### config.mk
export PLATFORM = asap7
export DESIGN_NAME = lv_ov_deglitch
export DESIGN_NICKNAME = d
export VERILOG_FILES = /design/src/rtl/lv_ov_pkg.sv /design/src/rtl/lv_sync2.sv /design/src/rtl/lv_ov_deglitch.sv
export SDC_FILE = /design/constraint.sdc
export NUM_CORES = 1
export LEC_CHECK = 0
export ABC_AREA = 0
export BUFFER_PORTS_ARGS = -buffer_cell BUFx2_ASAP7_75t_R
export CAP_MARGIN = 30
export CORE_MARGIN = 1.2
export CORE_UTILIZATION = 30
export CORNER = BC
export DETAILED_ROUTE_END_ITERATION = 8
export PLACE_DENSITY = 0.55
export SLEW_MARGIN = 20
export SYNTH_ARGS = -nofsm -noshare
export SYNTH_HDL_FRONTEND = slang
export SYNTH_SLANG_ARGS = --single-unit
export TNS_END_PERCENT = 30
### constraint.sdc
# times in ps, capacitances in fF
create_clock -name i_clk -period 476 [get_ports i_clk]
set_clock_uncertainty 10 [all_clocks]
set_input_delay 71.4 -clock i_clk [delete_from_list [all_inputs] [get_ports i_clk]]
set_output_delay 71.4 -clock i_clk [all_outputs]
set_load 1 [all_outputs]
### src/rtl/lv_ov_pkg.sv
`default_nettype none
// ============================================================================
// Module   : lv_ov_pkg
// Brief    : Shared types and helpers for the LV supply over-voltage deglitch
//            path (state encoding, debounce cycle-count arithmetic).
// Revision : 1.0 - initial release
// ============================================================================
package lv_ov_pkg;

  // Debug-visible state encoding of the OV deglitch FSM
  typedef enum logic [1:0] {
    NORM     = 2'd0,
    OV_PEND  = 2'd1,
    OV_ACT   = 2'd2,
    REL_PEND = 2'd3
  } ov_st_e;

  // Filter time in microseconds times clock in MHz gives the debounce length in clocks
  function automatic int deb_cycles(input int us, input int clk_m);
    return us * clk_m;
  endfunction

  // Larger of two counts; sizes the shared debounce counter
  function automatic int max_int(input int a, input int b);
    return (a > b) ? a : b;
  endfunction

endpackage
`default_nettype wire

### src/rtl/lv_sync2.sv
`default_nettype none
// ============================================================================
// Module   : lv_sync2
// Brief    : Generic two-flop synchroniser for a single asynchronous bit,
//            with a configurable synchronous reset value.
// Revision : 1.0 - initial release
// ============================================================================
module lv_sync2 #(
  parameter logic RST_VAL = 1'b0
) (
  input  logic i_clk,
  input  logic i_rst,
  input  logic i_d,
  output logic o_q
);

  logic r_meta;
  logic r_q;

  // First flop may go metastable; second flop gives the settled copy
  always_ff @(posedge i_clk) begin
    if (i_rst) begin
      r_meta <= RST_VAL;
      r_q    <= RST_VAL;
    end else begin
      r_meta <= i_d;
      r_q    <= r_meta;
    end
  end

  assign o_q = r_q;

endmodule
`default_nettype wire

### src/rtl/lv_ov_deglitch.sv
`default_nettype none
// ============================================================================
// Module   : lv_ov_deglitch
// Brief    : LV supply over-voltage response path. Registers the BIST force
//            request to the analog comparator, synchronises the raw comparator
//            output and deglitches it into the lv_vsup_ov flag.
//            Optional macro LV_OV_LATCH_EN: keeps the flag sticky after OV_ACT
//            until cleared by i_ov_clr while the FSM is idle in NORM.
// Revision : 1.0 - initial release
// ============================================================================
module lv_ov_deglitch
  import lv_ov_pkg::*;
#(
  parameter int CLK_M      = 1,
  parameter int OV_DEB_US  = 10,
  parameter int REL_DEB_US = 20
) (
  input  logic       i_clk,
  input  logic       i_rst,
  input  logic       i_bistlv_ov,
  input  logic       i_ov_raw,
  input  logic       i_ov_clr,
  output logic       o_ana_ov_frc,
  output logic       o_lv_vsup_ov,
  output logic [1:0] o_ov_st
);

  localparam int c_ov_deb_cyc  = deb_cycles(OV_DEB_US, CLK_M);
  localparam int c_rel_deb_cyc = deb_cycles(REL_DEB_US, CLK_M);
  localparam int CNT_W         = $clog2(max_int(c_ov_deb_cyc, c_rel_deb_cyc) + 1);

  localparam logic [CNT_W-1:0] c_ov_last  = CNT_W'(c_ov_deb_cyc - 1);
  localparam logic [CNT_W-1:0] c_rel_last = CNT_W'(c_rel_deb_cyc - 1);
  localparam logic [CNT_W-1:0] c_cnt_one  = CNT_W'(1);

  logic             r_ana_ov_frc;
  logic             w_s_ov;
  ov_st_e           r_st;
  ov_st_e           w_st_nxt;
  logic [CNT_W-1:0] r_cnt;
  logic             r_vsup;
  logic             w_sticky_nxt;

  // Force request is a plain one-cycle registered copy of the BIST request
  always_ff @(posedge i_clk) begin
    if (i_rst) r_ana_ov_frc <= 1'b0;
    else       r_ana_ov_frc <= i_bistlv_ov;
  end

  lv_sync2 #(
    .RST_VAL (1'b0)
  ) u_sync (
    .i_clk (i_clk),
    .i_rst (i_rst),
    .i_d   (i_ov_raw),
    .o_q   (w_s_ov)
  );

  // Next-state decode: pending states expire after their debounce count
  always_comb begin
    w_st_nxt = r_st;
    case (r_st)
      NORM:     if (w_s_ov) w_st_nxt = OV_PEND;
      OV_PEND:  if (!w_s_ov)                w_st_nxt = NORM;
                else if (r_cnt == c_ov_last) w_st_nxt = OV_ACT;
      OV_ACT:   if (!w_s_ov) w_st_nxt = REL_PEND;
      REL_PEND: if (w_s_ov)                  w_st_nxt = OV_ACT;
                else if (r_cnt == c_rel_last) w_st_nxt = NORM;
      default:  w_st_nxt = NORM;
    endcase
  end

`ifdef LV_OV_LATCH_EN
  logic r_sticky;
  logic w_ent_act;

  assign w_ent_act = (w_st_nxt == OV_ACT) && (r_st != OV_ACT);

  // Entry into OV_ACT takes priority over a simultaneous clear
  always_comb begin
    w_sticky_nxt = r_sticky;
    if (w_ent_act)                      w_sticky_nxt = 1'b1;
    else if (i_ov_clr && (r_st == NORM)) w_sticky_nxt = 1'b0;
  end

  // Sticky OV memory survives the release debounce
  always_ff @(posedge i_clk) begin
    if (i_rst) r_sticky <= 1'b0;
    else       r_sticky <= w_sticky_nxt;
  end
`else
  logic w_unused_ov_clr;

  assign w_sticky_nxt    = 1'b0;
  assign w_unused_ov_clr = i_ov_clr;
`endif

  // State, debounce counter and flag; counter restarts on every state change
  // (at 1 when entering a pending state so the entry cycle counts)
  always_ff @(posedge i_clk) begin
    if (i_rst) begin
      r_st   <= NORM;
      r_cnt  <= '0;
      r_vsup <= 1'b0;
    end else begin
      r_st <= w_st_nxt;
      if (w_st_nxt != r_st)
        r_cnt <= ((w_st_nxt == OV_PEND) || (w_st_nxt == REL_PEND)) ? c_cnt_one : '0;
      else
        r_cnt <= r_cnt + c_cnt_one;
      r_vsup <= w_sticky_nxt || (w_st_nxt == OV_ACT) || (w_st_nxt == REL_PEND);
    end
  end

  assign o_ana_ov_frc = r_ana_ov_frc;
  assign o_lv_vsup_ov = r_vsup;
  assign o_ov_st      = r_st;

endmodule
`default_nettype wire
* Word-level counts from Yosys, hierarchy flattened *
Cells that the tools add are included.

word-level totals
  register bits = 11
  logic and storage cells = 28

cells by class
  add/subtract/negate cells = 1
  mux-type cells = 9
  reduce and logical (&&, ||, !) cells = 3
  equal/unequal tests = 9

operators with widths
  cell                                                             number
  2-bit two-way mux                                                6
  2-bit == test, second input constant                             4
  2-bit one-hot mux with 4 select lines                            1
  5-bit by 1-bit adder with 5-bit output, second input constant    1
  5-bit by 4-bit == test with 1-bit output, second input constant  1
  5-bit == test, second input constant                             1
  5-bit two-way mux                                                1
  2-bit by 1-bit == test with 1-bit output, second input constant  2
  2-bit logical NOT                                                1
  1-bit logical OR                                                 2
  2-bit != test                                                    1
  1-bit two-way mux                                                1

* Longest topological paths before layout *
Gate-level depths: netlist (run 1).

  depth after elaboration = 8
  mapped depth = 4
  gate-level depth less buffers = 4

* Hierarchy *
Synthesis (run 1) repeated with hierarchy kept, for this count alone.

unflattened totals
  cell total of the unflattened synthesis = 48
  area, all modules = 6.474 um^2

by module, submodules not included
  module          area an instance (um^2)  times used  cells each
  lv_ov_deglitch  5.555                    1           42
  lv_sync2        0.919                    1           6

* Least setup slack after synthesis (run 1) *
No wires, ideal clock.

  kind = register to register
  from = reg r_cnt[0]
  to = reg r_cnt[4]
  setup time = 15.4 ps
  arrival = 142.4 ps
  path slack = 308.2 ps
  cell stages (with the launch flop) = 5
  buffers on the path = 0
  required time = 450.6 ps
  period minus slack after synthesis = 167.8 ps
  cell sequence = DFFHQNx1 -> OR3x1 -> OR2x2 -> XOR2x2 -> AND4x2

between the ends
  cells in the longest elaborated chain, start to end = 6
  elaborated cells between the ends (all ways) = 10

RTL lines
  item                                                                              line                                        RTL
  start, declared                                                                   lv_ov_deglitch.sv:40                        logic [CNT_W-1:0] r_cnt;
  start signal, assigned                                                            lv_ov_deglitch.sv:108                       r_cnt <= ((w_st_nxt == OV_PEND) || (w_st_nxt == REL_PEND)) ? c_cnt_one : '0;
  start signal, assigned                                                            lv_ov_deglitch.sv:110                       r_cnt <= r_cnt + c_cnt_one;
  5-bit == test / 5-bit by 4-bit == test with 1-bit output (equally long branches)  lv_ov_deglitch.sv:68, lv_ov_deglitch.sv:65
  2-bit two-way mux, on equally long branches                                       lv_ov_deglitch.sv:68, lv_ov_deglitch.sv:65
  2-bit two-way mux, on equally long branches                                       lv_ov_deglitch.sv:67, lv_ov_deglitch.sv:64
  2-bit one-hot mux with 4 select lines                                             lv_ov_deglitch.sv:62                        case (r_st)
  2-bit != test                                                                     lv_ov_deglitch.sv:107                       if (w_st_nxt != r_st)
  5-bit two-way mux (*)                                                             lv_ov_deglitch.sv:107

Mark *: on every way between the ends. The rest lies on a longest branch, timed or not.
A chain may end at the register's enable or synchronous reset.

==> flow_summary_export.csv, run 1 <==
group,metric,value,unit
run_status,run_status,"finished clean",
drt,routedWlPerCell,1.11,µm
worst_setup_path,crit_family,"flip-flops",
timing,setup_viol_count_final,0,
power,power.total,0.0657,mW
floorplanning,io_pins,9,
grt,use_m3,4.57,%
grt,globalRoutem2Util,5.52,%
timing,fin_crit_sh,40.2,%
worst_setup_path,cp-end-kind,"primary output",
clocking,htreeDepth,1,
synthesis,ys_ff_latch,10,
finish,syn_to_final_growth,26.5,%
clocking,clock_path_buffers,2,
synthesis,syn_area,6.44,µm²
run,drv_cap,0,
power,peakVddDrop,1870,µV
timing,fin_ws,285,ps
clocking,clk_pin_slew,15,ps
drt,drt_iter0_drc,8,
drt,drt-pass1-iter-count,3,
finish,n_fill_cell,102,
finish,multiInputGateArea,3.13,µm²
worst_setup_path,r2r-end,"r_cnt[4]",
finish,stdcell_area,8.15,µm²
synthesis,syn-num-nets,52,
timing,worst_slew_pin_slew,43.2,ps
synthesis,synth_top_area_share,45.2,%
grt,grt.m4_usage,2.50,%
floorplanning,die_y,7.03,µm
floorplanning,die_w,7.03,µm
power,powerDensity,8060,mW/mm²
floorplanning,initial_core_util,32.5,%
grt,grt_pass1_wl,172,µm
synthesis,ys_seq_area_share,45.2,%
grt,grt_max_degree,10,
floorplanning,rows,16,
timing,finalHoldViolations,0,
worst_setup_path,cp_slowest_stage_delay,53,ps
placed_design,pre_cts_ws,302,ps
floorplanning,die-area,49.5,µm²
clocking,postCtsHoldBufs,0,
synthesis,ys_types,19,
worst_setup_path,r2r-start,"r_cnt[0]",
timing,max_freq,5.23,GHz
finish,regArea,2.92,µm²
timing,rsz0062_at_grt,"no",
drt,drt_wl_total,99,µm
worst_setup_path,slowest_stage,"DFFHQNx1",
worst_setup_path,path_max_fanout,5,
worst_setup_path,path_depth,2,
clocking,tritoncts,"done",
placed_design,portBuffers,7,
finish,finalNetCount,63,
synthesis,synthTopCellsByArea,"DFFHQNx1 45%, XOR2x2 7.5%, AND2x2 6.8%",
grt,grt_overflow,0,
worst_setup_path,r2r_cells,4,
min_path,min-delay-path-class,"reg2reg",
worst_setup_path,cp.arrival,110,ps
drt,vias,401,
timing,relSlewSlack,86.5,%
clocking,cts_root_buffer,"BUFx2",
clocking,post-cts-setup-buffers,0,
placed_design,postPlaceCellArea,7.81,µm²
grt,grt.busiest_layer,"M2",
finish,antenna_cells,0,
placed_design,place.gp.congestion,0.469,
placed_design,dp_cells,85,
worst_setup_path,path_cells,"INVx2, BUFx2",
worst_setup_path,endpoint,"o_lv_vsup_ov",
timing,finalSetupTns,0,ps
placed_design,post-dp-hpwl,75.8,µm
worst_setup_path,cp.required,395,ps
timing,min_period,191,ps
finish,final_cells,89,
synthesis,yosysWarnings,1,
drt,final_antenna_net_count,0,
clocking,clock_latency,29,ps
timing,final_max_slew_viol_count,0,
worst_setup_path,rrSetupSlack,307,ps
drt,drcViolationCount,0,
clocking,numCtsBuffers,3,
worst_setup_path,start_kind,"flip-flop",
worst_setup_path,critical_path_class,"reg2out",
synthesis,yosys.area.top_type,"DFFHQNx1",
synthesis,netlist_instances,47,
power,p_leak,4.57,nW
synthesis,syn_area_per_cell,0.137,µm²
finish,drive_gt1_share,47.4,%
grt,grt_usage,2.88,%
clocking,cts_sinks,10,
grt,grt_pass1_vias,408,
drt,routed_via_density,4.51,
worst_setup_path,startpoint,"o_ov_st[1]",
clocking,post_cts_resized,0,
floorplanning,coreArea,19.8,µm²
min_path,hold_depth,1,
worst_setup_path,path_buf_inv,2,
worst min-delay path by stage:
| stage | from | end | slack (ps) |
|---|---|---|---|
| floorplan | u_sync.r_meta | u_sync.o_q | 22 |
| global placement | u_sync.r_meta | u_sync.o_q | 23 |
| detailed placement | u_sync.r_meta | u_sync.o_q | 23 |
| CTS | u_sync.r_meta | u_sync.o_q | 23 |
| global route | u_sync.r_meta | u_sync.o_q | 25 |
| finish | u_sync.r_meta | u_sync.o_q | 23 |
report_power, final:
part	internal (mW)	leakage (nW)	switching [mW]
Combinational	0.00352	2.73	0.00213
Sequential	0.0331	1.62	0.00180
Clock	0.0135	0.217	0.0116
Total	0.0502	4.57	0.0155
cells in the final DEF, fill, tap and decap left out:
master,synthesis,routed
NOR2x1,2,2
BUFx4f,0,1
NAND2x1,4,4
AND4x2,2,2
OA21x2,2,2
OR2x2,1,1
AO221x2,1,1
INVx2,1,1
OR5x1,1,1
OA211x2,1,1
INVx1,6,6
OR4x1,1,1
AND5x1,2,2
AND2x2,5,5
OAI21x1,2,2
DFFHQNx1,10,10
BUFx2,1,10
OR3x1,1,1
XOR2x2,3,3
AO32x1,1,1
per-stage QoR:
stage               util (%)  hold WS [ps]
finish                  41.1          23.2
global route            41.1          24.6
floorplan                  -          22.4
global placement        39.4          23.1
CTS                     41.1          23.3
detailed placement      39.4          23.2
flip-flops by register name (all words and copies together), names as in the netlist:
name           cells
o_ana_ov_frc       1
o_ov_st            2
r_cnt              5
u_sync.o_q         1
u_sync.r_meta      1
per-layer routing:
metal	part of all wire, %	routed length, µm
M7	0	0
M6	0	0
M5	5.1	5
M4	11	11
M3	41	41
M2	41	41
synthesized netlist by cell type:
library cell,count
OAI21x1,2
AND5x1,2
OA21x2,2
NOR2x1,2
INVx1,6
OR3x1,1
AO32x1,1
XOR2x2,3
OR2x2,1
AND2x2,5
AO221x2,1
AND4x2,2
OR4x1,1
DFFHQNx1,10
OA211x2,1
BUFx2,1
OR5x1,1
NAND2x1,4
INVx2,1
cell families (layout without fill, tap and decap cells):
kind of cell	count (synthesis)	after routing	share of synthesized area, %
AO/OA/AOI/OAI	7	7	12.9
XOR/XNOR	3	3	7.47
buffers and inverters	8	18	6.11
flip-flops	10	10	45.2
AND/OR/NAND/NOR	19	19	28.3
area by class of cell:
class	instances	share of cell area, %
multi-input combinational	29	38.5
sequential	10	35.8
tap	32	11.4
timing repair buffer	7	6.26
clock buffer	4	4.11
inverter	7	3.94
Power figures use the tool's default switching activity.
==> run 2: changes to the inputs <==
--- a/config.mk
+++ b/config.mk
@@ -5,7 +5,7 @@
 export SDC_FILE = /design/constraint.sdc
 export NUM_CORES = 1
 export LEC_CHECK = 0
-export ABC_AREA = 0
+export ABC_AREA = 1
 export BUFFER_PORTS_ARGS = -buffer_cell BUFx2_ASAP7_75t_R
 export CAP_MARGIN = 30
 export CORE_MARGIN = 1.2
==> constraint.sdc (replaced) <==
# times in ps, capacitances in fF
create_clock -name i_clk -period 173 [get_ports i_clk]
set_clock_uncertainty 10 [all_clocks]
set_input_delay 25.95 -clock i_clk [delete_from_list [all_inputs] [get_ports i_clk]]
set_output_delay 25.95 -clock i_clk [all_outputs]
set_load 1 [all_outputs]
==> flow_summary_export.csv, run 2 <==
group,metric,value,unit
timing,setup_viol_count_final,0,
worst_setup_path,path_max_fanout,5,
worst_setup_path,path_cells,"INVx1, NOR2x1, OAI21x1, NAND2x2, OAI21x1, AOI21x1",
timing,fin_crit_sh,94.0,%
drt,routedWlPerCell,1.00,µm
synthesis,syn_area_per_cell,0.134,µm²
run,drv_cap,0,
synthesis,synth-compound-area-share,12.3,%
clocking,htreeDepth,1,
drt,final_antenna_net_count,0,
grt,grt_pass1_wl,218,µm
min_path,min-delay-path-class,"in2reg",
drt,drt_iter0_drc,2,
floorplanning,die-area,62.5,µm²
power,p_leak,7.00,nW
power,p_seq_share,49.2,%
clocking,clock_latency,29,ps
floorplanning,rows,19,
placed_design,post-dp-hpwl,105,µm
power,clkPwrFrac,34.6,%
finish,regMostFlops,"r_cnt",
timing,worst_slew_pin_slew,50.3,ps
worst_setup_path,slowest_stage,"DFFHQNx1",
power,intPower,0.145,mW
synthesis,synthArstFlopShare,0,%
floorplanning,die_w,7.91,µm
timing,rsz0062_at_grt,"no",
grt,grt_pass1_vias,552,
clocking,clk_pin_slew,14,ps
synthesis,ys_types,20,
finish,final_common_cell,"BUFx2",
worst_setup_path,critPathMostFrequentCell,"OAI21x1",
grt,grt_usage,2.90,%
synthesis,syn-num-nets,73,
power,swShare,26.3,%
finish,syn_to_final_growth,26.3,%
power,switching_power,0.0516,mW
synthesis,yosysWarnings,1,
synthesis,ys_ff_latch,10,
placed_design,postPlaceCellArea,10.9,µm²
drt,vias,537,
drt,drcViolationCount,0,
worst_setup_path,cp_slowest_stage_delay,47,ps
clocking,tritoncts,"done",
synthesis,yosys.area.top_type,"DFFHQNx1",
finish,stdcell_area,11.5,µm²
synthesis,ys_seq_area_share,32.1,%
synthesis,synth_comb_area_leader,"simple AND/OR/NAND/NOR gates",
timing,final_max_slew_viol_count,0,
worst_setup_path,crit_family,"compound AO/OA/AOI/OAI gates",
finish,drive_gt1_share,44.0,%
timing,finalSetupTns,0,ps
synthesis,syn_area,9.10,µm²
worst_setup_path,cp.arrival,172,ps
timing,max_freq,6.15,GHz
worst_setup_path,path_buf_inv,1,
floorplanning,io_pins,9,
finish,layout_common_cells,"13 x BUFx2, 8 x INVx1, 8 x NOR3x1, 8 x DFFHQNx1, 7 x NOR2x1",
placed_design,portBuffers,7,
run_status,run_status,"finished clean",
floorplanning,die_y,7.91,µm
power,powerDensity,17100,mW/mm²
timing,relSlewSlack,84.3,%
finish,n_fill_cell,164,
drt,drt_wl_total,122,µm
grt,grt_overflow,0,
synthesis,netlist_instances,68,
timing,min_period,163,ps
finish,largest_reg_flops,5,
synthesis,synth_fa_ha_area_share,0,%
power,power_frac_comb,16.2,%
synthesis,synthFlopType,"DFFHQNx1",
clocking,clock_path_buffers,2,
timing,finalHoldViolations,0,
clocking,post-cts-setup-buffers,0,
clocking,cts_sinks,10,
synthesis,synth_common_cells,"10 x DFFHQNx1, 8 x INVx1, 8 x NOR3x1",
grt,grt_max_degree,7,
synthesis,synth_top_area_share,32.1,%
worst_setup_path,start_kind,"flip-flop",
synthesis,synthSimpleGateAreaFrac,37.8,%
placed_design,place.gp.congestion,0.445,
clocking,cts_root_buffer,"BUFx2",
synthesis,synthTopCellsByArea,"DFFHQNx1 32%, NOR3x1 14%, NOR2x1 6.7%",
power,peakVddDrop,6040,µV
worst_setup_path,critical_path_class,"reg2reg",
drt,drt-pass1-iter-count,2,
floorplanning,initial_core_util,32.5,%
floorplanning,coreArea,28.0,µm²
synthesis,synth_xor_area_share,7.05,%
worst_setup_path,cp-end-kind,"flip-flop",
clocking,numCtsBuffers,3,
synthesis,synth_most_common_cell,"DFFHQNx1",
finish,antenna_cells,0,
drt,routed_via_density,4.40,
finish,finalNetCount,90,
worst_setup_path,cp.required,182,ps
## run 2: layout make-up
type	count	area, µm²	share of cell area [%]
clock buffer	4	0.335	2.92
sequential	10	2.95	25.6
multi-input combinational	43	5.21	45.3
inverter	11	0.525	4.57
tap	38	1.11	9.64
timing repair buffer	16	1.37	11.9
## run 2: path summary, 6_finish.rpt
path / from / endpoint / slack [ps] / cells past startpoint
worst max-delay path: u_sync.o_q / r_cnt[0] / 10 / 6
worst max register to register: u_sync.o_q / r_cnt[0] / 10 / 6
worst min register to register: u_sync.r_meta / u_sync.o_q / 24 / 1
worst min-delay path: i_rst / u_sync.o_q / 4 / 3
## run 2: cells by family (layout without fill, tap and decap cells)
family | count (synthesis) | in the layout
and+or+nand+nor | 29 | 29
buffers and inverters | 15 | 31
AOI/OAI and AO/OA | 10 | 10
DFF | 10 | 10
xor gates and xnor gates | 4 | 4
## run 2: timing repair
item,in CTS,in global routing
gates resized for setup,0,2
hold endpoints to repair,3,0
hold buffers,3,0
setup endpoints to repair,0,3
## run 2: metal layers
metal  vias up  share of wire, %  global-route usage, %  routed length (µm)
M7           -                 0                      0                   0
M6           0                 0                      0                   0
M5           0               6.6                   2.24                   8
M4           9               6.6                   1.37                   8
M3          17                42                   4.84                  51
M2         269                44                   5.99                  54
M1         242                 -                      -                   -
## run 2: through the flow
| stage | setup WS [ps] | hold WS, ps | power, mW | utilization, % | instances |
|---|---|---|---|---|---|
| final | 10.3 | 3.65 | 0.196 | 41.1 | 122 |
| after global routing | 1.46 | 2.53 | 0.204 | 41.1 | 122 |
| after CTS | 3.73 | 2.80 | 0.198 | 41.0 | 122 |
| after detailed placement | 3.10 | 23.7 | 0.130 | 39.0 | 115 |
| after global placement | 3.25 | 22.8 | 0.130 | 39.0 | 115 |
| after floorplan | 11.5 | 11.2 | 0.124 | - | 68 |
## run 2: tightest hold or removal path: stages
cell and delay [ps]:
BUFx2 10, BUFx2 12, NOR2x1 6
## run 2: power groups by stage
| stage | Sequential [mW] | Clock (mW) | Combinational (mW) |
|---|---|---|---|
| 6_report | 0.0966 | 0.0679 | 0.0319 |
| 5_1_grt | 0.0968 | 0.0732 | 0.0336 |
| 4_1_cts | 0.0963 | 0.0693 | 0.0323 |
| 3_5_place_dp | 0.0991 | 0 | 0.0308 |
| 2_1_floorplan | 0.0988 | 0 | 0.0254 |
| 3_3_place_gp | 0.0991 | 0 | 0.0307 |
==> run 3: changes to the inputs <==
--- a/config.mk
+++ b/config.mk
@@ -9,10 +9,10 @@
 export BUFFER_PORTS_ARGS = -buffer_cell BUFx2_ASAP7_75t_R
 export CAP_MARGIN = 30
 export CORE_MARGIN = 1.2
-export CORE_UTILIZATION = 30
+export CORE_UTILIZATION = 50
 export CORNER = BC
 export DETAILED_ROUTE_END_ITERATION = 8
-export PLACE_DENSITY = 0.55
+export PLACE_DENSITY = 0.8
 export SLEW_MARGIN = 20
 export SYNTH_ARGS = -nofsm -noshare
 export SYNTH_HDL_FRONTEND = slang
==> flow_summary_export.csv, run 3 (synthesized netlist as in run 2, its figures left out) <==
group,metric,value,unit
power,clkPwrFrac,35.2,%
grt,grt_max_degree,7,
placed_design,portBuffers,7,
finish,final_common_cell,"BUFx2",
timing,max_freq,6.13,GHz
worst_setup_path,endpoint,"r_cnt[2]",
clocking,clock_path_buffers,2,
finish,layout_common_cells,"13 x BUFx2, 8 x INVx1, 8 x NOR3x1",
power,powerDensity,17600,mW/mm²
power,power_frac_comb,14.8,%
power,switching_power,0.0530,mW
grt,grt_pass1_vias,544,
drt,routedWlPerCell,1.11,µm
timing,finalSetupTns,0,ps
min_path,min-delay-path-class,"in2reg",
grt,grt_pass1_wl,226,µm
timing,min_period,163,ps
finish,antenna_cells,0,
drt,drt-pass1-iter-count,2,
clocking,tritoncts,"done",
worst_setup_path,start_kind,"flip-flop",
drt,final_antenna_net_count,0,
clocking,cts_root_buffer,"BUFx2",
power,peakVddDrop,3280,µV
drt,routed_via_density,4.99,
floorplanning,io_pins,9,
worst_setup_path,cp.required,182,ps
power,swShare,26.9,%
run_status,run_status,"finished clean",
finish,finalNetCount,90,
worst_setup_path,cp-end-kind,"flip-flop",
floorplanning,die-area,44.4,µm²
worst_setup_path,cp.arrival,172,ps
power,p_seq_share,50.0,%
floorplanning,coreArea,17.1,µm²
power,p_leak,6.81,nW
worst_setup_path,critical_path_class,"reg2reg",
drt,drcViolationCount,0,
timing,worst_slew_pin_slew,50.4,ps
finish,multiInputGateArea,5.21,µm²
finish,n_fill_cell,103,
drt,drt_iter0_drc,11,
drt,drt_wl_total,126,µm
clocking,numCtsBuffers,3,
floorplanning,initial_core_util,53.3,%
worst_setup_path,rrSetupSlack,10,ps
worst_setup_path,r2r-start,"r_cnt[0]",
power,intPower,0.144,mW
timing,rsz0062_at_grt,"no",
grt,grt_overflow,0,
clocking,htreeDepth,1,
timing,setup_viol_count_final,0,
placed_design,place.gp.congestion,0.455,
floorplanning,rows,15,
grt,grt_usage,4.20,%
worst_setup_path,path_max_fanout,5,
clocking,cts_sinks,10,
timing,fin_ws,9.88,ps
finish,regMostFlops,"r_cnt",
floorplanning,die_y,6.67,µm
finish,drive_gt1_share,45.2,%
worst_setup_path,startpoint,"r_cnt[0]",
worst_setup_path,r2r_cells,6,
timing,final_max_slew_viol_count,0,
placed_design,pre_cts_ws,2.72,ps
placed_design,post-dp-hpwl,105,µm
drt,vias,569,
timing,finalHoldViolations,0,
finish,syn_to_final_growth,22.6,%
worst_setup_path,r2r-end,"r_cnt[2]",
min_path,hold_depth,3,
clocking,clk_pin_slew,15,ps
floorplanning,die_w,6.67,µm
clocking,clock_latency,29,ps
timing,relSlewSlack,84.2,%
finish,largest_reg_flops,5,
run,drv_cap,0,
finish,regArea,2.96,µm²
timing,fin_crit_sh,94.3,%
[run 3: cell types whose count changed in the layout (fill, tap and decap cells not counted)]
cell,previous run,this run
BUFx6f,2,0
BUFx3,4,6
DFFHQNx1,8,7
DFFHQNx2,2,3
[run 3: through the flow]
step	std cells	hold WS, ps	utilization [%]	power, mW	instance area [µm²]
floorplan	68	11.2	-	0.124	9.10
global placement	107	22.6	61.9	0.128	10.6
detailed placement	107	24.1	61.9	0.128	10.6
CTS	114	3.07	65.1	0.197	11.1
global route	114	2.71	65.4	0.202	11.2
finish	114	3.44	65.4	0.197	11.2
[run 3: layout make-up]
cell class              instances  share of cell area (%)
inverters                      11                    4.71
clock buffers                   4                    3.01
flip-flops and latches         10                    26.5
repair buffers                 16                    11.2
multi-input cells              43                    46.7
well taps                      30                    7.84
[run 3: how the worst min path moves through the flow]
stage | start | end | slack [ps]
floorplan | i_rst | u_sync.o_q | 11
global placement | u_sync.r_meta | u_sync.o_q | 23
detailed placement | u_sync.r_meta | u_sync.o_q | 24
CTS | i_rst | u_sync.o_q | 3
global route | i_rst | u_sync.o_q | 3
finish | i_rst | u_sync.o_q | 3
[run 3: what timing repair did]
item	4_1_cts	5_1_grt
setup endpoints to repair	0	5
gates resized for setup	0	3
hold endpoints to repair	3	0
hold buffers	3	0
setup buffers	0	0
[run 3: layer usage]
metal	wire length [µm]	track usage, %	up-vias
M2	53	8.98	301
M1	-	-	242
M7	0	0	-
M4	7	1.65	8
M6	0	0	0
M3	58	7.68	18
M5	6	2.40	0
[run 3: worst max-delay path, cell delays in order, from the launching register on]
cell and delay, ps:
DFFHQNx2 54, NOR2x2 18, NAND2x2 10, OAI21x1 10
NAND2x2 12, OAI21x1 22, NOR3x1 13
[run 3: power by group through the flow]
stage | Combinational (mW) | Clock, mW | Sequential, mW
final | 0.0291 | 0.0692 | 0.0984
after global routing | 0.0305 | 0.0724 | 0.0988
after CTS | 0.0294 | 0.0695 | 0.0978
after detailed placement | 0.0278 | 0 | 0.101
after global placement | 0.0274 | 0 | 0.101
after floorplan | 0.0254 | 0 | 0.0988
